`config.mk`:
```
export PLATFORM = asap7
export DESIGN_NAME = mem_read_sequencer
export DESIGN_NICKNAME = d
export VERILOG_FILES = /design/src/rtl/mem_read_sequencer_pkg.sv /design/src/rtl/mem_read_sequencer_rd_skid_buf.sv /design/src/rtl/mem_read_sequencer.sv
export SDC_FILE = /design/constraint.sdc
export NUM_CORES = 1
export LEC_CHECK = 0
export BUFFER_PORTS_ARGS = -buffer_cell BUFx2_ASAP7_75t_R
export CAP_MARGIN = 20
export CORE_ASPECT_RATIO = 0.75
export CORE_MARGIN = 1
export CORE_UTILIZATION = 40
export CORNER = TC
export CTS_BUF_LIST = BUFx2_ASAP7_75t_R BUFx4_ASAP7_75t_R BUFx8_ASAP7_75t_R
export DETAILED_ROUTE_END_ITERATION = 16
export PLACE_DENSITY_LB_ADDON = 0.15
export SYNTH_ARGS = -nofsm -noshare
export SYNTH_HDL_FRONTEND = slang
export SYNTH_HIERARCHICAL = 1
export SYNTH_MINIMUM_KEEP_SIZE = 0
export SYNTH_SLANG_ARGS = --single-unit
```
`constraint.sdc`:
```
# times in ps, capacitances in fF
create_clock -name clk -period 510 [get_ports clk]
set_clock_uncertainty 5 [all_clocks]
set_input_delay 76.5 -clock clk [delete_from_list [all_inputs] [get_ports clk]]
set_output_delay 76.5 -clock clk [all_outputs]
set_load 1 [all_outputs]
```
`src/rtl/mem_read_sequencer_pkg.sv`:
```
// Shared definitions for the read-side sequencer. The write-side address
// counter reuses the default width/depth constants.
package mem_read_sequencer_pkg;

    // Default sizing shared by the read and write sides of the buffer.
    localparam int unsigned DEFAULT_CNT_WIDTH  = 7;
    localparam int unsigned DEFAULT_DATA_WIDTH = 8;
    localparam int unsigned DEFAULT_DEPTH      = 100;

    // Read sequencer control states.
    typedef enum logic [1:0] {
        ST_IDLE  = 2'd0,
        ST_READ  = 2'd1,
        ST_DRAIN = 2'd2,
        ST_DONE  = 2'd3
    } rd_state_e;

endpackage : mem_read_sequencer_pkg

```
`src/rtl/mem_read_sequencer_rd_skid_buf.sv`:
```
// Two-entry FIFO that absorbs memory read data so downstream stalls never
// lose a word that is already in flight.
module rd_skid_buf
    import mem_read_sequencer_pkg::*;
#(
    parameter int unsigned DATA_WIDTH = DEFAULT_DATA_WIDTH
) (
    input  logic                  clk,
    input  logic                  rst_n,
    input  logic                  push_i,
    input  logic [DATA_WIDTH-1:0] push_data_i,
    input  logic                  pop_i,
    output logic [DATA_WIDTH-1:0] head_o,
    output logic                  full_o,
    output logic                  empty_o,
    output logic [1:0]            count_o
);

    logic [DATA_WIDTH-1:0] mem_q [2];
    logic                  wr_ptr_q;
    logic                  rd_ptr_q;
    logic [1:0]            count_q;
    logic [1:0]            count_d;
    logic                  push_ok;
    logic                  pop_ok;

    assign empty_o = (count_q == 2'd0);
    assign full_o  = (count_q == 2'd2);
    assign count_o = count_q;
    assign head_o  = mem_q[rd_ptr_q];

    // A push into a full buffer is only legal when the head leaves this cycle.
    assign pop_ok  = pop_i && !empty_o;
    assign push_ok = push_i && (!full_o || pop_ok);

    // Entry storage written at the write pointer.
    // NOTE: storage is reset here because data_o must read 0 out of reset; a
    // deep RAM would normally be left unreset and qualified by valid instead.
    always_ff @(posedge clk or negedge rst_n) begin
        if (!rst_n) begin
            mem_q[0] <= '0;
            mem_q[1] <= '0;
        end else if (push_ok) begin
            mem_q[wr_ptr_q] <= push_data_i;
        end
    end

    // Pointer and occupancy registers.
    // NOTE: non-blocking assignments so every register samples pre-edge values.
    always_ff @(posedge clk or negedge rst_n) begin
        if (!rst_n) begin
            wr_ptr_q <= 1'b0;
            rd_ptr_q <= 1'b0;
            count_q  <= 2'd0;
        end else begin
            if (push_ok) begin
                wr_ptr_q <= ~wr_ptr_q;
            end
            if (pop_ok) begin
                rd_ptr_q <= ~rd_ptr_q;
            end
            count_q <= count_d;
        end
    end

    // Occupancy update; simultaneous push and pop leaves it unchanged.
    // NOTE: default assigned first so no path leaves count_d unassigned (no latch).
    always_comb begin
        count_d = count_q;
        case ({push_ok, pop_ok})
            2'b10:   count_d = count_q + 2'd1;
            2'b01:   count_d = count_q - 2'd1;
            default: count_d = count_q;
        endcase
    end

endmodule : rd_skid_buf

```
`src/rtl/mem_read_sequencer.sv`:
```
// Read sequencer: drains a burst of sequential addresses from a 1-cycle
// synchronous-read memory and presents the words on a valid/ready stream.
module mem_read_sequencer
    import mem_read_sequencer_pkg::*;
#(
    parameter int unsigned CNT_WIDTH  = DEFAULT_CNT_WIDTH,
    parameter int unsigned DATA_WIDTH = DEFAULT_DATA_WIDTH,
    parameter int unsigned DEPTH      = DEFAULT_DEPTH
) (
    input  logic                  clk,
    input  logic                  rst_n,
    input  logic                  start_i,
    input  logic [CNT_WIDTH-1:0]  base_i,
    input  logic [CNT_WIDTH-1:0]  len_i,
    output logic                  busy_o,
    output logic                  done_o,
    output logic                  mem_rd_en_o,
    output logic [CNT_WIDTH-1:0]  mem_rd_addr_o,
    input  logic [DATA_WIDTH-1:0] mem_rd_data_i,
    output logic [DATA_WIDTH-1:0] data_o,
    output logic                  valid_o,
    input  logic                  ready_i
);

    // Wrap happens at the last legal buffer address, not at the counter limit.
    localparam logic [CNT_WIDTH-1:0] LAST_ADDR = CNT_WIDTH'(DEPTH - 1);
    localparam logic [CNT_WIDTH-1:0] ONE       = CNT_WIDTH'(1);

    rd_state_e             state_q;
    rd_state_e             state_d;
    logic [CNT_WIDTH-1:0]  addr_q;
    logic [CNT_WIDTH-1:0]  addr_d;
    logic [CNT_WIDTH-1:0]  remain_q;
    logic [CNT_WIDTH-1:0]  remain_d;
    logic                  inflight_q;

    logic                  issue;
    logic                  pop;
    logic [1:0]            buf_count;
    logic                  buf_full;
    logic                  buf_empty;
    logic [DATA_WIDTH-1:0] buf_head;
    logic [1:0]            occ_after_pop;
    logic [2:0]            outstanding;

    // Words owed downstream once this cycle's handshake is accounted for:
    // what stays in the buffer plus the read whose data lands this cycle.
    // Counting the pop keeps one word per cycle with ready_i held high while
    // still never letting more than two words be outstanding.
    assign pop           = valid_o && ready_i;
    assign occ_after_pop = buf_count - {1'b0, pop};
    assign outstanding   = {1'b0, occ_after_pop} + {2'b00, inflight_q};

    // A full buffer that is not draining can never accept another word.
    assign issue = (state_q == ST_READ) && (remain_q != '0) &&
                   (outstanding < 3'd2) && !(buf_full && !pop);

    assign busy_o        = (state_q == ST_READ) || (state_q == ST_DRAIN);
    assign done_o        = (state_q == ST_DONE);
    assign mem_rd_en_o   = issue;
    assign mem_rd_addr_o = addr_q;
    assign valid_o       = !buf_empty;
    assign data_o        = buf_head;

    // Control state, address, remaining count and in-flight flag.
    always_ff @(posedge clk or negedge rst_n) begin
        if (!rst_n) begin
            state_q    <= ST_IDLE;
            addr_q     <= '0;
            remain_q   <= '0;
            inflight_q <= 1'b0;
        end else begin
            state_q    <= state_d;
            addr_q     <= addr_d;
            remain_q   <= remain_d;
            inflight_q <= issue;
        end
    end

    // Next-state logic: burst launch, read issue with wrap, drain and done.
    always_comb begin
        state_d  = state_q;
        addr_d   = addr_q;
        remain_d = remain_q;
        case (state_q)
            ST_IDLE: begin
                if (start_i) begin
                    if (len_i != '0) begin
                        addr_d   = base_i;
                        remain_d = len_i;
                        state_d  = ST_READ;
                    end else begin
                        state_d  = ST_DONE;
                    end
                end
            end
            ST_READ: begin
                if (issue) begin
                    addr_d   = (addr_q == LAST_ADDR) ? '0 : addr_q + ONE;
                    remain_d = remain_q - ONE;
                    if (remain_q == ONE) begin
                        state_d = ST_DRAIN;
                    end
                end
            end
            ST_DRAIN: begin
                if (!inflight_q && buf_empty) begin
                    state_d = ST_DONE;
                end
            end
            ST_DONE: begin
                state_d = ST_IDLE;
            end
            default: begin
                state_d = ST_IDLE;
            end
        endcase
    end

    // Read data is captured the cycle after its issue.
    rd_skid_buf #(
        .DATA_WIDTH (DATA_WIDTH)
    ) u_skid (
        .clk         (clk),
        .rst_n       (rst_n),
        .push_i      (inflight_q),
        .push_data_i (mem_rd_data_i),
        .pop_i       (pop),
        .head_o      (buf_head),
        .full_o      (buf_full),
        .empty_o     (buf_empty),
        .count_o     (buf_count)
    );

endmodule : mem_read_sequencer

```
`asap7_excerpts/config.mk`:
```
# Some lines of asap7/config.mk
# The design's config.mk overrides what is set with ?=.
export DONT_USE_CELLS          = *x1p*_ASAP7* *xp*_ASAP7*
export DONT_USE_CELLS          += SDF* ICG*
export IO_PLACER_H             ?= M4
export IO_PLACER_V             ?= M5
export PLACE_DENSITY ?= 0.60
export MIN_ROUTING_LAYER       ?= M2
export MIN_CLK_ROUTING_LAYER   ?= M4
export MAX_ROUTING_LAYER       ?= M7
```
`asap7_excerpts/tech.lef`:
```
# Some lines of asap7/lef/asap7_tech_1x_201209.lef
LAYER M2
  TYPE ROUTING ;
  DIRECTION HORIZONTAL ;
  WIDTH 0.018 ;
  PITCH 0.045 0.036 ;
END M2
LAYER M3
  TYPE ROUTING ;
  DIRECTION VERTICAL ;
  PITCH 0.036 ;
  WIDTH 0.018 ;
END M3
LAYER M4
  TYPE ROUTING ;
  DIRECTION HORIZONTAL ;
  PITCH 0.048 ;
  WIDTH 0.024 ;
END M4
LAYER M5
  TYPE ROUTING ;
  DIRECTION VERTICAL ;
  PITCH 0.048 ;
  WIDTH 0.024 ;
END M5
LAYER M6
  TYPE ROUTING ;
  DIRECTION HORIZONTAL ;
  PITCH 0.064 ;
  WIDTH 0.032 ;
END M6
LAYER M7
  TYPE ROUTING ;
  DIRECTION VERTICAL ;
  PITCH 0.064 ;
  WIDTH 0.032 ;
  TYPE ROUTING ;
  DIRECTION VERTICAL ;
END M7
# Some lines of asap7/lef/asap7sc7p5t_28_R_1x_220121a.lef
SITE asap7sc7p5t
  CLASS CORE ;
  SIZE 0.054 BY 0.270 ;
END asap7sc7p5t
```
`asap7_excerpts/setRC.tcl`:
```
# Some lines of asap7/setRC.tcl
# Resistance in kohm and capacitance in fF, per um of wire. Final timing uses extracted values instead.
set_layer_rc -layer M2 -resistance 4.62311E-02 -capacitance 1.84542E-01
set_layer_rc -layer M3 -resistance 3.63251E-02 -capacitance 1.53955E-01
set_layer_rc -layer M4 -resistance 2.03083E-02 -capacitance 1.89434E-01
set_layer_rc -layer M5 -resistance 1.93005E-02 -capacitance 1.71593E-01
set_layer_rc -layer M6 -resistance 1.18619E-02 -capacitance 1.76146E-01
set_layer_rc -layer M7 -resistance 1.25311E-02 -capacitance 1.47030E-01
set_wire_rc -signal -resistance 3.23151E-02 -capacitance 1.73323E-01
set_wire_rc -clock -resistance 5.13971E-02 -capacitance 1.44549E-01
```
`asap7_excerpts/cells.lib`:
```
/* Parts of the Liberty data used for synthesis and timing (excerpt, values as in the source).
   Cells: for some kinds of gate, the type with the most instances after synthesis of run 1. It also
   covers part of the worst setup path after layout of run 1. Delay tables are given for some arcs
   of that path, cut to the rows and columns near its slews and loads. Further tables are examples,
   with their first few index points only. All files have the units and conditions of the first.
   Everything else is left out. */
/* asap7/lib/NLDM/asap7sc7p5t_INVBUF_RVT_TT_nldm_220122.lib.gz */
library (asap7sc7p5t_INVBUF_RVT_TT_nldm_211120) {
  delay_model : table_lookup;
  capacitive_load_unit (1,ff);
  leakage_power_unit : "1pW";
  time_unit : "1ps";
  voltage_unit : "1V";
  nom_temperature : 25;
  nom_voltage : 0.7;
  operating_conditions (PVT_0P7V_25C) {
    process : 1;
    temperature : 25;
    voltage : 0.7;
  }
  lu_table_template (delay_template_7x7_x1) {
    variable_1 : input_net_transition;
    variable_2 : total_output_net_capacitance;
  }
  cell (BUFx2_ASAP7_75t_R) {
    area : 0.0729;
    pin (Y) {
      direction : output;
      function : "A";
      timing () {
        related_pin : "A";
        timing_sense : positive_unate;
        timing_type : combinational;
        cell_rise (delay_template_7x7_x1) {
          index_1 ("40, 80");
          index_2 ("1.44, 2.88");
          values ( \
            "27.6291, 31.04", \
            "34.9755, 38.488" \
          );
        }
      }
    }
    pin (A) {
      direction : input;
      capacitance : 0.534279;
    }
  }
  cell (INVx1_ASAP7_75t_R) {
    area : 0.04374;
    leakage_power () {
      value : 51.1588;
    }
    pin (Y) {
      direction : output;
      function : "!A";
    }
    pin (A) {
      direction : input;
      capacitance : 0.619928;
    }
  }
  cell (INVx2_ASAP7_75t_R) {
    area : 0.05832;
    pin (Y) {
      direction : output;
      function : "!A";
      timing () {
        related_pin : "A";
        timing_sense : negative_unate;
        timing_type : combinational;
        cell_rise (delay_template_7x7_x1) {
          index_1 ("5, 10, 20, 40");
          index_2 ("1.44, 2.88, 5.76, 11.52");
          values ( \
            "6.49347, 9.41474, 15.2047, 26.5584", \
            "8.27935, 11.1874, 16.9408, 28.3718", \
            "11.0707, 14.8192, 20.7805, 32.1129", \
            "14.8689, 20.0835, 27.8112, 39.6002" \
          );
        }
      }
    }
    pin (A) {
      direction : input;
      capacitance : 1.19281;
    }
  }
}
/* asap7/lib/NLDM/asap7sc7p5t_OA_RVT_TT_nldm_211120.lib.gz */
library (asap7sc7p5t_OA_RVT_TT_nldm_211120) {
  lu_table_template (delay_template_7x7_x1) {
    variable_1 : input_net_transition;
    variable_2 : total_output_net_capacitance;
  }
  cell (OA211x2_ASAP7_75t_R) {
    area : 0.11664;
    pin (Y) {
      direction : output;
      function : "(A1 * B * C) + (A2 * B * C)";
      timing () {
        related_pin : "A1";
        timing_sense : positive_unate;
        timing_type : combinational;
        cell_rise (delay_template_7x7_x1) {
          index_1 ("5, 10, 20");
          index_2 ("5.76, 11.52, 23.04, 46.08");
          values ( \
            "37.1163, 49.3414, 72.4842, 118.121", \
            "38.5085, 50.7298, 73.8825, 119.529", \
            "41.5378, 53.7815, 76.9395, 122.585" \
          );
        }
      }
    }
    pin (A1) {
      direction : input;
      capacitance : 0.488092;
    }
    pin (A2) {
      direction : input;
      capacitance : 0.516908;
    }
    pin (B) {
      direction : input;
      capacitance : 0.393812;
    }
    pin (C) {
      direction : input;
      capacitance : 0.404454;
    }
  }
  cell (OA21x2_ASAP7_75t_R) {
    area : 0.10206;
    leakage_power () {
      value : 177.822;
    }
    pin (Y) {
      direction : output;
      function : "(A1 * B) + (A2 * B)";
      timing () {
        related_pin : "A1";
        timing_sense : positive_unate;
        timing_type : combinational;
        cell_rise (delay_template_7x7_x1) {
          index_1 ("10, 20, 40");
          index_2 ("1.44, 2.88");
          values ( \
            "22.5516, 26.2269", \
            "25.8528, 29.4723", \
            "31.4207, 35.1185" \
          );
        }
      }
    }
    pin (A1) {
      direction : input;
      capacitance : 0.554684;
    }
    pin (A2) {
      direction : input;
      capacitance : 0.584891;
    }
    pin (B) {
      direction : input;
      capacitance : 0.572654;
    }
  }
}
/* asap7/lib/NLDM/asap7sc7p5t_SEQ_RVT_TT_nldm_220123.lib */
library (asap7sc7p5t_SEQ_RVT_TT_nldm_220123) {
  lu_table_template (delay_template_7x7) {
    variable_1 : input_net_transition;
    variable_2 : total_output_net_capacitance;
  }
  power_lut_template (passive_power_template_7x1) {
    variable_1 : input_transition_time;
  }
  cell (DFFASRHQNx1_ASAP7_75t_R) {
    area : 0.37908;
    leakage_power () {
      value : 288.555;
    }
    pin (QN) {
      direction : output;
      function : "IQN";
      timing () {
        related_pin : "CLK";
        timing_sense : non_unate;
        timing_type : rising_edge;
        cell_fall (delay_template_7x7) {
          index_1 ("20, 40");
          index_2 ("5.76, 11.52");
          values ( \
            "85.7377, 107.359", \
            "91.4094, 113.046" \
          );
        }
      }
    }
    pin (CLK) {
      direction : input;
      capacitance : 0.462899;
      internal_power () {
        when : "(!D * !RESETN * !SETN * !QN)";
        rise_power (passive_power_template_7x1) {
          index_1 ("5, 10");
          values ( \
            "0.267014, 0.264108" \
          );
        }
      }
    }
    pin (D) {
      direction : input;
      capacitance : 0.561679;
    }
    pin (RESETN) {
      direction : input;
      capacitance : 0.73979;
    }
    pin (SETN) {
      direction : input;
      capacitance : 1.07945;
    }
    ff (IQN,IQNN) {
      clear : "!SETN";
      clocked_on : "CLK";
      next_state : "!D";
      preset : "!RESETN";
    }
  }
}
/* asap7/lib/NLDM/asap7sc7p5t_SIMPLE_RVT_TT_nldm_211120.lib.gz */
library (asap7sc7p5t_SIMPLE_RVT_TT_nldm_211120) {
  lu_table_template (delay_template_7x7_x1) {
    variable_1 : input_net_transition;
    variable_2 : total_output_net_capacitance;
  }
  cell (AND2x2_ASAP7_75t_R) {
    area : 0.08748;
    pin (Y) {
      direction : output;
      function : "(A * B)";
      timing () {
        related_pin : "B";
        timing_sense : positive_unate;
        timing_type : combinational;
        cell_fall (delay_template_7x7_x1) {
          index_1 ("40, 80");
          index_2 ("1.44, 2.88");
          values ( \
            "30.8326, 34.0313", \
            "39.9316, 43.3393" \
          );
        }
      }
    }
    pin (A) {
      direction : input;
      capacitance : 0.483326;
    }
    pin (B) {
      direction : input;
      capacitance : 0.526322;
    }
  }
  cell (AND4x1_ASAP7_75t_R) {
    area : 0.10206;
    pin (Y) {
      direction : output;
      function : "(A * B * C * D)";
      timing () {
        related_pin : "A";
        timing_sense : positive_unate;
        timing_type : combinational;
        cell_rise (delay_template_7x7_x1) {
          index_1 ("20, 40");
          index_2 ("0.72, 1.44, 2.88");
          values ( \
            "30.1695, 34.3027, 41.2806", \
            "35.3455, 39.5415, 46.5247" \
          );
        }
      }
    }
    pin (A) {
      direction : input;
      capacitance : 0.59462;
    }
    pin (B) {
      direction : input;
      capacitance : 0.552521;
    }
    pin (C) {
      direction : input;
      capacitance : 0.549304;
    }
    pin (D) {
      direction : input;
      capacitance : 0.567779;
    }
  }
  cell (NAND2x1_ASAP7_75t_R) {
    area : 0.08748;
    leakage_power () {
      value : 91.2355;
    }
    pin (Y) {
      direction : output;
      function : "(!A) + (!B)";
    }
    pin (A) {
      direction : input;
      capacitance : 0.990183;
    }
    pin (B) {
      direction : input;
      capacitance : 0.990331;
    }
  }
}
```
### The excerpt's cells in the synthesized netlist of run 1

Instances and area
* DFFASRHQNx1: count 37, area 14.026 um2
* INVx1: count 31, area 1.356 um2
* OA21x2: count 30, area 3.062 um2
* NAND2x1: count 23, area 2.012 um2
* AND2x2: count 9, area 0.787 um2
* BUFx2: count 6, area 0.437 um2
* AND4x1: count 4, area 0.408 um2
* INVx2: count 3, area 0.175 um2
* OA211x2: count 2, area 0.233 um2
* other types (28): count 103, area 11.489 um2
* all cells: count 248, area 33.986 um2

### Cell delays on the worst setup path of the routed design of run 1

Loads are pin plus wire capacitance. Wire resistance can move a delay away from a plain table lookup.

* kind: flip-flop to output port
* launch clock arrival: 52.9 ps

Arcs
* DFFASRHQNx1: arc CLK -> QN, edges rise -> fall, input wire delay 0.0 ps, input transition 36.1 ps, fanout 6, output load 6.05 fF, cell delay 91.0 ps
* AND2x2: arc B -> Y, edges fall -> fall, input wire delay 0.4 ps, input transition 60.2 ps, fanout 3, output load 2.44 fF, cell delay 37.7 ps
* INVx2: arc A -> Y, edges fall -> rise, input wire delay 0.1 ps, input transition 14.9 ps, fanout 6, output load 4.27 fF, cell delay 15.6 ps
* AND4x1: arc A -> Y, edges rise -> rise, input wire delay 0.4 ps, input transition 22.4 ps, fanout 1, output load 0.56 fF, cell delay 29.9 ps
* OA21x2: arc A1 -> Y, edges rise -> rise, input wire delay 0.0 ps, input transition 13.3 ps, fanout 1, output load 0.60 fF, cell delay 21.5 ps
* OA211x2: arc A1 -> Y, edges rise -> rise, input wire delay 0.0 ps, input transition 8.9 ps, fanout 18, output load 14.36 fF, cell delay 55.2 ps
* BUFx2: arc A -> Y, edges rise -> rise, input wire delay 1.3 ps, input transition 73.0 ps, fanout 1, output load 1.10 fF, cell delay 32.8 ps

* data arrival time: 338.9 ps
* data required time: 428.5 ps
* slack: 89.6 ps

==> results of run 1 <==
-- stage by stage --
stage	hold slack [ps]	cells	power (mW)	setup WS, ps	utilization, %
after floorplan	50.3	283	0.527	182	-
after global placement	57.2	373	0.565	156	47.1
after detailed placement	57.2	373	0.566	154	47.1
after CTS	31.4	381	0.608	87.2	47.8
after global routing	28.8	381	0.632	78.5	47.8
final	33.5	381	0.605	89.6	47.8
-- layout make-up --
type | count | area share [%]
repair buffers | 44 | 8.10
inverters | 35 | 4.09
tie cells | 37 | 4.09
multi-input cells | 162 | 42.6
flip-flops and latches | 37 | 35.4
clock inverters | 3 | 0.515
clock buffers | 5 | 0.920
well taps | 58 | 4.27
-- report_power, final --
| part | leakage (nW) | internal [mW] | switching (mW) |
|---|---|---|---|
| logic | 17.8 | 0.190 | 0.169 |
| registers | 6.62 | 0.153 | 0.0499 |
| clock network | 0.546 | 0.0122 | 0.0302 |
-- worst min path at each step --
stage                           from                to  depth (start not counted)
global placement         remain_q[2]       remain_q[2]                          1
detailed placement       remain_q[2]       remain_q[2]                          1
finish              mem_rd_data_i[0]   u_skid/mem_q[8]                          2
CTS                        base_i[4]  mem_rd_addr_o[4]                          3
floorplan                      rst_n        inflight_q                          0
global route        mem_rd_data_i[0]   u_skid/mem_q[8]                          2
-- cells in the mapped netlist --
cell         instances  area share, %
OR5x1                1           0.34
INVx4                1           0.26
XOR2x2               2           0.94
OAI22x1              4            1.7
XNOR2x2              2           0.94
OR3x1               10            2.6
AO21x2               2           0.60
AOI211x1             2            1.0
AND2x2               9            2.3
DFFASRHQNx1         37             41
AOI21x1              5            1.7
AO21x1              21            5.4
BUFx12f              1           0.77
NOR2x1               2           0.51
INVx1               31            4.0
OR2x2                2           0.51
AO22x1               3            1.2
AND5x1               1           0.34
BUFx2                6            1.3
AO31x2               1           0.69
INVx2                3           0.51
NOR2x2               1           0.43
TIEHIx1              2           0.26
OA211x2              2           0.69
OA22x2               9            3.9
BUFx3                1           0.26
OA21x2              30            9.0
AOI22x1              1           0.43
BUFx6f               4            1.7
NAND2x1             23            5.9
AND3x2               1           0.30
AO32x1               1           0.34
AND4x1               4            1.2
XNOR2x1              1           0.51
AND3x4               1           0.60
OR4x1                4            1.2
AND3x1              17            4.4
-- routing by layer --
layer  up-vias  global-route usage [%]  share of wire [%]
M7           -                       0                  0
M3         133                    11.6                 43
M6           0                       0                  0
M5           0                    2.44                4.7
M2        1379                    16.5                 44
M4          39                    1.87                8.3
M1         960                       -                  -
-- flip-flops by register name (all words and copies together) (netlist names) --
register         flops
u_skid/count_o       2
u_skid/wr_ptr_q      1
state_q              2
u_skid/mem_q        16
remain_q             7
mem_rd_addr_o        7
u_skid/rd_ptr_q      1
inflight_q           1
-- critical path, stage by stage (launching register included) --
cell and delay, ps:
DFFASRHQNx1 91, AND2x2 38, INVx2 16, AND4x1 30, OA21x2 22, OA211x2 55, BUFx2 33
-- logic make-up (layout without fill, tap and decap cells) --
family                    count (synthesis)  after routing  synth area share, %
DFF                                      37             37                 41.3
xor gates and xnor gates                  5              5                 2.40
buffers and inverters                    47             87                 8.79
other                                     2             37                0.257
AOI/OAI and AO/OA                        81             81                 26.6
and+or+nand+nor                          76             76                 20.6
==> summary.txt, run 1 <==
Critical path
  – Worst Path Arrival: 339 ps
  – WP data required: 429 ps
  – Crit Path Max Fanout: 18
  – Critical path class: reg2out
  – CP Launch Type: register
  – Worst setup EP type: output pin
  – Last element of the critical path: mem_rd_en_o
  – Reg2reg end: remain_q[1]
  – R2r worst-path depth: 7
  – Flop-to-flop setup slack: 149 ps
  – CP startpoint: u_skid/count_o[0]
  – Reg2reg start: u_skid/count_o[0]

Drt
  – Router iterations before antenna repair: 3
  – DRT M2 WL: 287 µm
  – WL M4: 55 µm
  – DRT iter0 DRCs: 68
  – Drt drc: 0
  – Post-route antenna net violation count: 0
  – Routed len/inst: 1.73 µm
  – DRT Wirelength: 659 µm
  – WL M3: 285 µm
  – Via/cell ratio: 6.59
  – Vias: 2511

Place
  – DP HPWL: 482 µm
  – PortBufs: 44
  – RD Place Congestion: 0.537
  – Placed cell areas: 39.0 µm²

Clock network
  – Clock Path Buffers: 2
  – Clock-pin slew on the worst setup and hold paths: 38 ps
  – Clock Latency Late Sink: 54 ps
  – Setup Fix Bufs, Post-CTS: 0
  – CTS resizes: 0
  – H-tree Lvls: 2
  – Sink Count: 37
  – Clock Tree Root: BUFx2
  – Cts hold-fix bufs: 0
  – Num CTS Buffers: 5
  – CTS tree: built

Pwr
  – Power Density: 15300 nW/µm²
  – Max VDD drop: 3340 µV
  – Leakage power: 25.0 nW

Yosys
  – Synth Register Bits: 37
  – Number of distinct library cells after synthesis: 37
  – Post-Syn Area: 34.0 µm²
  – Post-synthesis sequential area ratio: 41.3%
  – Number of synthesis warnings: 33
  – Synth Instances: 248
  – Avg Inst Size Synth: 0.137 µm²

STA
  – Final setup vio count: 0
  – Final Max Slew Viols: 0
  – Worst-margin pin slew: 174 ps
  – Tmin final: 420 ps
  – Fin. Hold Viols: 0
  – Final worst path period share: 82.4%
  – Peak Freq: 2.38 GHz
  – Rel. slew slack: 45.6%
  – RSZ-0062 raised after global routing: false
  – Setup TNS: 0 ps

GRT
  – Vias in the first global route: 2375
  – Largest net degree at the start of global routing: 38
  – First-pass GRT wire length: 1090 µm
  – GRT Util Overall: 6.59%
  – GR Overflow Total: 0

Hold path
  – Worst Hold Class: in2reg

Floorplan
  – Total core area: 82.9 µm²
  – I/O pin count: 45
  – Chip width: 12.6 µm
  – Row cnt: 29
  – Die height: 9.98 µm
  – Die Area: 126 µm²
  – Starting density of the core: 41.0%

Finish
  – Final Cell Area: 39.6 µm²
  – Most common cell after layout, fill and taps aside: BUFx2
  – Diode count: 0
  – Layout area overhead: 16.6%
  – Area of the multi-input gates: 16.9 µm²
  – Filler cells: 492
  – Share of layout cells above drive strength 1: 36.5%
  – Seq. cell area: 14.0 µm²
  – Most frequent cells in the layout: BUFx2 (49), DFFASRHQNx1 (37), TIEHIx1 (37)
  – Nets@finish: 348

Job
  – Max-cap viol count: 0

Outcome
  – Outcome: completed
Note: power is estimated with default switching activity, not from simulation.
==> run 2, diff against run 1 <==
clock period = 370 ps   (was 510 ps; I/O delays follow)
==> summary.txt, run 2 (synthesized netlist as in run 1, its figures left out) <==
Outcome
  – Outcome: completed

GRT
  – GR Overflow Total: 0 (unchanged)
  – Vias in the first global route: 2460 (+3.6%)
  – Largest net degree at the start of global routing: 38 (unchanged)
  – GRT Util Overall: 6.94% (+0.35 points)
  – First-pass GRT wire length: 1140 µm (+4.7%)

STA
  – Final Max Slew Viols: 0 (unchanged)
  – RSZ-0062 raised after global routing: false
  – Rel. slew slack: 45.5% (-0.18 points)
  – Final worst path period share: 93.1%
  – Final setup vio count: 0 (unchanged)
  – Peak Freq: 2.90 GHz
  – Tmin final: 344 ps
  – Fin. Hold Viols: 0 (unchanged)
  – Setup TNS: 0 ps (unchanged)
  – Worst-margin pin slew: 175 ps (+0.574 ps)

Floorplan
  – Chip width: 12.6 µm (unchanged)
  – Total core area: 82.9 µm² (unchanged)
  – Die height: 9.98 µm (unchanged)
  – I/O pin count: 45 (unchanged)
  – Row cnt: 29 (unchanged)
  – Starting density of the core: 41.0% (unchanged)
  – Die Area: 126 µm² (unchanged)

Finish
  – Layout area overhead: 18.7%
  – Most frequent cells in the layout: BUFx2 (49), DFFASRHQNx1 (37), TIEHIx1 (37)
  – Area of the multi-input gates: 16.9 µm² (unchanged)
  – Filler cells: 483 (-1.8%)
  – Nets@finish: 355 (+2.0%)
  – Max FFs per register: 16 (unchanged)
  – Most common cell after layout, fill and taps aside: BUFx2
  – Fin cells: 388 (+1.8%)
  – Util after Layout: 48.7% (+0.90 points)
  – Share of layout cells above drive strength 1: 37.9% (+1.3 points)
  – Largest Register: u_skid/mem_q
  – Seq. cell area: 14.0 µm² (unchanged)
  – Diode count: 0 (unchanged)

Critical path
  – Crit path top cell by count: NAND2x1
  – Cell at the slowest stage of the critical path: NAND2x1
  – WP data required: 310 ps (-119 ps)
  – Flop-to-flop setup slack: 32 ps (-117 ps)
  – CP Launch Type: register
  – Worst Path Arrival: 284 ps (-55 ps)
  – Crit Path Max Fanout: 22 (+4)
  – Critical path class: reg2out
  – Delay-heaviest family, CP: simple AND/OR/NAND/NOR gates
  – CP bufs+invs: 1 (-1)
  – R2r worst-path depth: 8 (+1)
  – Worst setup EP type: output pin
  – Crit path depth: 3 (-3)
  – Worst-path cell chain: NAND2x1 -> NAND2x1 -> BUFx2
  – Worst path max stage delay: 96 ps (+5 ps)

Pwr
  – Total power: 862 µW (+43%)
  – Switch Pwr: 350 µW (+40%)
  – Power Density: 21400 nW/µm² (+40%)
  – Internal: 512 µW (+44%)
  – Max VDD drop: 5210 µV (+56%)
  – Sequential share of power: 31.2% (-2.3 points)
  – Combinational share of power: 61.0% (+1.5 points)
  – Sw frac: 40.6% (-0.62 points)
  – Clock share of power: 7.9% (+0.9 points)
  – Leakage power: 26.1 nW (+4.3%)

Place
  – DP HPWL: 501 µm (+3.8%)
  – RD Place Congestion: 0.518 (-3.5%)
  – Placed cells: 377 (+1.1%)
  – PortBufs: 44 (unchanged)

Hold path
  – Hold depth: 2 (unchanged)
  – Worst Hold Class: in2reg

Drt
  – Routed len/inst: 1.78 µm (+2.8%)
  – DRT iter0 DRCs: 53 (-22%)
  – Post-route antenna net violation count: 0 (unchanged)
  – WL M3: 300 µm (+5.3%)
  – Vias: 2594 (+3.3%)
  – Drt drc: 0 (unchanged)
  – DRT M2 WL: 299 µm (+4.2%)
  – Router iterations before antenna repair: 3 (unchanged)
  – Via/cell ratio: 6.69 (+1.4%)
  – DRT Wirelength: 690 µm (+4.7%)
  – WL M4: 51 µm (-7.3%)

Clock network
  – Clock Path Buffers: 2 (unchanged)
  – H-tree Lvls: 2 (unchanged)
  – Clock Latency Late Sink: 54 ps (about the same)
  – Num CTS Buffers: 5 (unchanged)
  – Clock-pin slew on the worst setup and hold paths: 39 ps (about the same)
  – Sink Count: 37 (unchanged)
  – CTS resizes: 0 (unchanged)
  – CTS tree: built
  – Clock Tree Root: BUFx2

Job
  – Max-cap viol count: 0 (unchanged)
run 2: cell types whose count changed in the layout (fill, tap and decap cells not counted), sizes merged:
cell and change:
BUF +8, INV -1
run 2: what timing repair did:
action / CTS / global route
setup buffers: 3 / 0
hold buffers: 0 / 0
setup endpoints to repair: 1 / 0
run 2: final timing paths:
check | startpoint | endpoint
worst max-delay path | state_q[1] | busy_o
worst min-delay path | mem_rd_data_i[0] | u_skid/mem_q[8]
worst max register to register | u_skid/count_o[1] | mem_rd_addr_o[0]
worst min register to register | remain_q[4] | remain_q[4]
max in group asynchronous | rst_n | u_skid/mem_q[14]
min in group asynchronous | rst_n | mem_rd_addr_o[1]
run 2: power by group through the flow:
stage                     sequential, mW  combinational [mW]  clock, mW
after floorplan                    0.265               0.462          0
after CTS                          0.269               0.528     0.0683
after detailed placement           0.276               0.515          0
after global placement             0.275               0.512          0
final                              0.269               0.526     0.0679
after global routing               0.274               0.555     0.0730
run 2: metal layers:
layer	global-route usage (%)	vias up	part of all wire, %
M3	12.5	132	43
M7	0	-	0
M5	2.71	0	5.4
M4	1.78	42	7.4
M2	17.2	1446	43
M6	0	0	0
M1	-	974	-
run 2: metrics by stage:
step	setup WS (ps)	hold WS (ps)	area, µm²
after global routing	9.86	6.20	40.4
after global placement	39.2	56.7	39.4
final	25.7	11.4	40.4
after detailed placement	34.1	56.7	39.4
after floorplan	52.2	29.3	35.5
after CTS	25.2	11.2	40.4
run 2: cell type report:
| type | instances | share of cell area (%) |
|---|---|---|
| inverters | 35 | 4.01 |
| tie cells | 37 | 4.01 |
| repair buffers | 51 | 9.47 |
| well taps | 58 | 4.19 |
| clock inverters | 2 | 0.397 |
| flip-flops and latches | 37 | 34.8 |
| clock buffers | 6 | 1.34 |
| multi-input cells | 162 | 41.8 |
==> run 3, diff against run 2 <==
RECOVER_POWER = 100   (was not set)
==> summary.txt, run 3 (synthesized netlist as in run 1, its figures left out) <==
Outcome
  – Outcome: completed

Finish
  – Most common cell after layout, fill and taps aside: BUFx2
  – Most frequent cells in the layout: BUFx2 (50), DFFASRHQNx1 (37), TIEHIx1 (37)
  – Diode count: 0 (unchanged)
  – Filler cells: 486 (+0.62%)
  – Final Cell Area: 40.3 µm² (-0.11%)
  – Nets@finish: 355 (unchanged)
  – Largest Register: u_skid/mem_q
  – Share of layout cells above drive strength 1: 37.3% (-0.61 points)
  – Seq. cell area: 14.0 µm² (unchanged)
  – Layout area overhead: 18.6%
  – Util after Layout: 48.6% (-0.053 points)
  – Fin cells: 388 (unchanged)
  – Max FFs per register: 16 (unchanged)
  – Area of the multi-input gates: 16.9 µm² (unchanged)

Drt
  – DRT iter0 DRCs: 53 (unchanged)
  – Router iterations before antenna repair: 3 (unchanged)
  – Drt drc: 0 (unchanged)
  – Post-route antenna net violation count: 0 (unchanged)
  – DRT Wirelength: 690 µm (unchanged)
  – Routed len/inst: 1.78 µm (unchanged)
  – Vias: 2594 (unchanged)
  – Via/cell ratio: 6.69 (unchanged)

STA
  – Setup TNS: 0 ps (unchanged)
  – Tmin final: 351 ps (+7.02 ps)
  – Final Max Slew Viols: 0 (unchanged)
  – Post-route setup slack: 18.7 ps (-7.02 ps)
  – Worst-margin pin slew: 175 ps (+0.00441 ps)
  – Peak Freq: 2.85 GHz (-2.0%)
  – Fin. Hold Viols: 0 (unchanged)
  – Rel. slew slack: 45.5% (about the same)
  – Final setup vio count: 0 (unchanged)
  – Worst hold slack: 11.4 ps (unchanged)
  – RSZ-0062 raised after global routing: false
  – Final worst path period share: 95.0% (+1.9 points)

Critical path
  – WP data required: 310 ps (about the same)
  – R2r worst-path depth: 8 (unchanged)
  – Worst-path cell chain: AND2x2 -> INVx1 -> AOI211x1 -> OA21x2 -> OA211x2 -> BUFx2
  – Worst Path Arrival: 291 ps (+7 ps)
  – Reg2reg start: u_skid/count_o[1]
  – Cell at the slowest stage of the critical path: DFFASRHQNx1
  – Crit Path Max Fanout: 6 (-73%)
  – CP bufs+invs: 2 (+1)
  – Critical path class: reg2out
  – CP Launch Type: register
  – Delay-heaviest family, CP: compound AO/OA/AOI/OAI gates
  – Worst path max stage delay: 75 ps (-21 ps)
  – Worst setup EP type: output pin
  – Reg2reg end: mem_rd_addr_o[0]
  – Flop-to-flop setup slack: 20 ps (-12 ps)

GRT
  – M2 layer usage reported by global route: 17.2% (unchanged)
  – M4 Resource Use GR: 1.78% (unchanged)
  – First-pass GRT wire length: 1140 µm (unchanged)
  – GRT Util Overall: 6.94% (unchanged)
  – Grt M3 use: 12.5% (unchanged)
  – GR Overflow Total: 0 (unchanged)
  – Gr busiest metal: M2
  – Largest net degree at the start of global routing: 38 (unchanged)
  – Vias in the first global route: 2460 (unchanged)

Pwr
  – Total power: 861 µW (-0.18%)
  – Max VDD drop: 5210 µV (about the same)
  – Power Density: 21300 nW/µm² (about the same)
  – Leakage power: 26.0 nW (-0.44%)

Clock network
  – CTS tree: built
  – Clock Latency Late Sink: 54 ps (about the same)
  – Clock-pin slew on the worst setup and hold paths: 39 ps (about the same)
  – Sink Count: 37 (unchanged)
  – Num CTS Buffers: 5 (unchanged)
  – H-tree Lvls: 2 (unchanged)
  – Clock Tree Root: BUFx2
  – Clock Path Buffers: 2 (unchanged)
  – CTS resizes: 0 (unchanged)

Place
  – DP HPWL: 501 µm (unchanged)
  – PortBufs: 44 (unchanged)
  – Placed cells: 377 (unchanged)
  – Placed cell areas: 39.4 µm² (unchanged)
  – RD Place Congestion: 0.518 (unchanged)
  – Place WS: 34.1 ps (unchanged)

Floorplan
  – Starting density of the core: 41.0% (unchanged)
  – Die height: 9.98 µm (unchanged)
  – Chip width: 12.6 µm (unchanged)
  – I/O pin count: 45 (unchanged)
  – Total core area: 82.9 µm² (unchanged)
  – Row cnt: 29 (unchanged)
  – Die Area: 126 µm² (unchanged)

Hold path
  – Worst Hold Class: in2reg
  – Hold depth: 2 (unchanged)
  – Min-delay src: mem_rd_data_i[0]
  – Hold Path Sink: u_skid/mem_q[8]

Job
  – Max-cap viol count: 0 (unchanged)
==> run 3: cell types whose count changed in the layout (fill, tap and decap cells not counted) <==
cell   previous run  this run
INVx1            31        33
INVx2             3         1
BUFx2            49        50
BUFx3             7         6
==> run 3: timing repair <==
item,CTS,global route
setup buffers,3,0
hold buffers,0,0
endpoints found under the hold margin,0,0
endpoints found under the setup margin,1,0
==> run 3: worst max path at each step <==
stage                                 start  cells after the start     endpoint
after floorplan           u_skid/count_o[0]                      9  remain_q[1]
after global placement    u_skid/count_o[1]                      7  remain_q[4]
after detailed placement  u_skid/count_o[1]                      7  remain_q[4]
after CTS                        state_q[1]                      3       busy_o
after global routing      u_skid/count_o[1]                      6  mem_rd_en_o
final                     u_skid/count_o[1]                      6  mem_rd_en_o
==> run 3: power breakdown <==
part,switching (mW),internal (mW)
Clock,0.0427,0.0253
Sequential,0.0580,0.210
Combinational,0.249,0.276
==> run 3: worst reg2reg max path: cells and delay by family, from the launching register on <==
kind | cells | stage delay (ps)
AOI/OAI and AO/OA | 4 | 123
DFF | 1 | 75
and+or+nand+nor | 2 | 74
buffers and inverters | 2 | 58
==> run 3: layout make-up <==
cell class / instances / area share, %
clock buffer: 6 / 1.34
inverter: 35 / 3.94
multi-input combinational: 162 / 41.9
timing repair buffer: 51 / 9.44
clock inverter: 2 / 0.398
tie: 37 / 4.01
tap: 58 / 4.20
sequential: 37 / 34.8
==> run 3: layer usage <==
layer  routed length (µm)  up-vias
M1                      -      974
M4                     51       42
M2                    299     1446
M5                     37        0
M6                      0        0
M3                    300      132
M7                      0        -
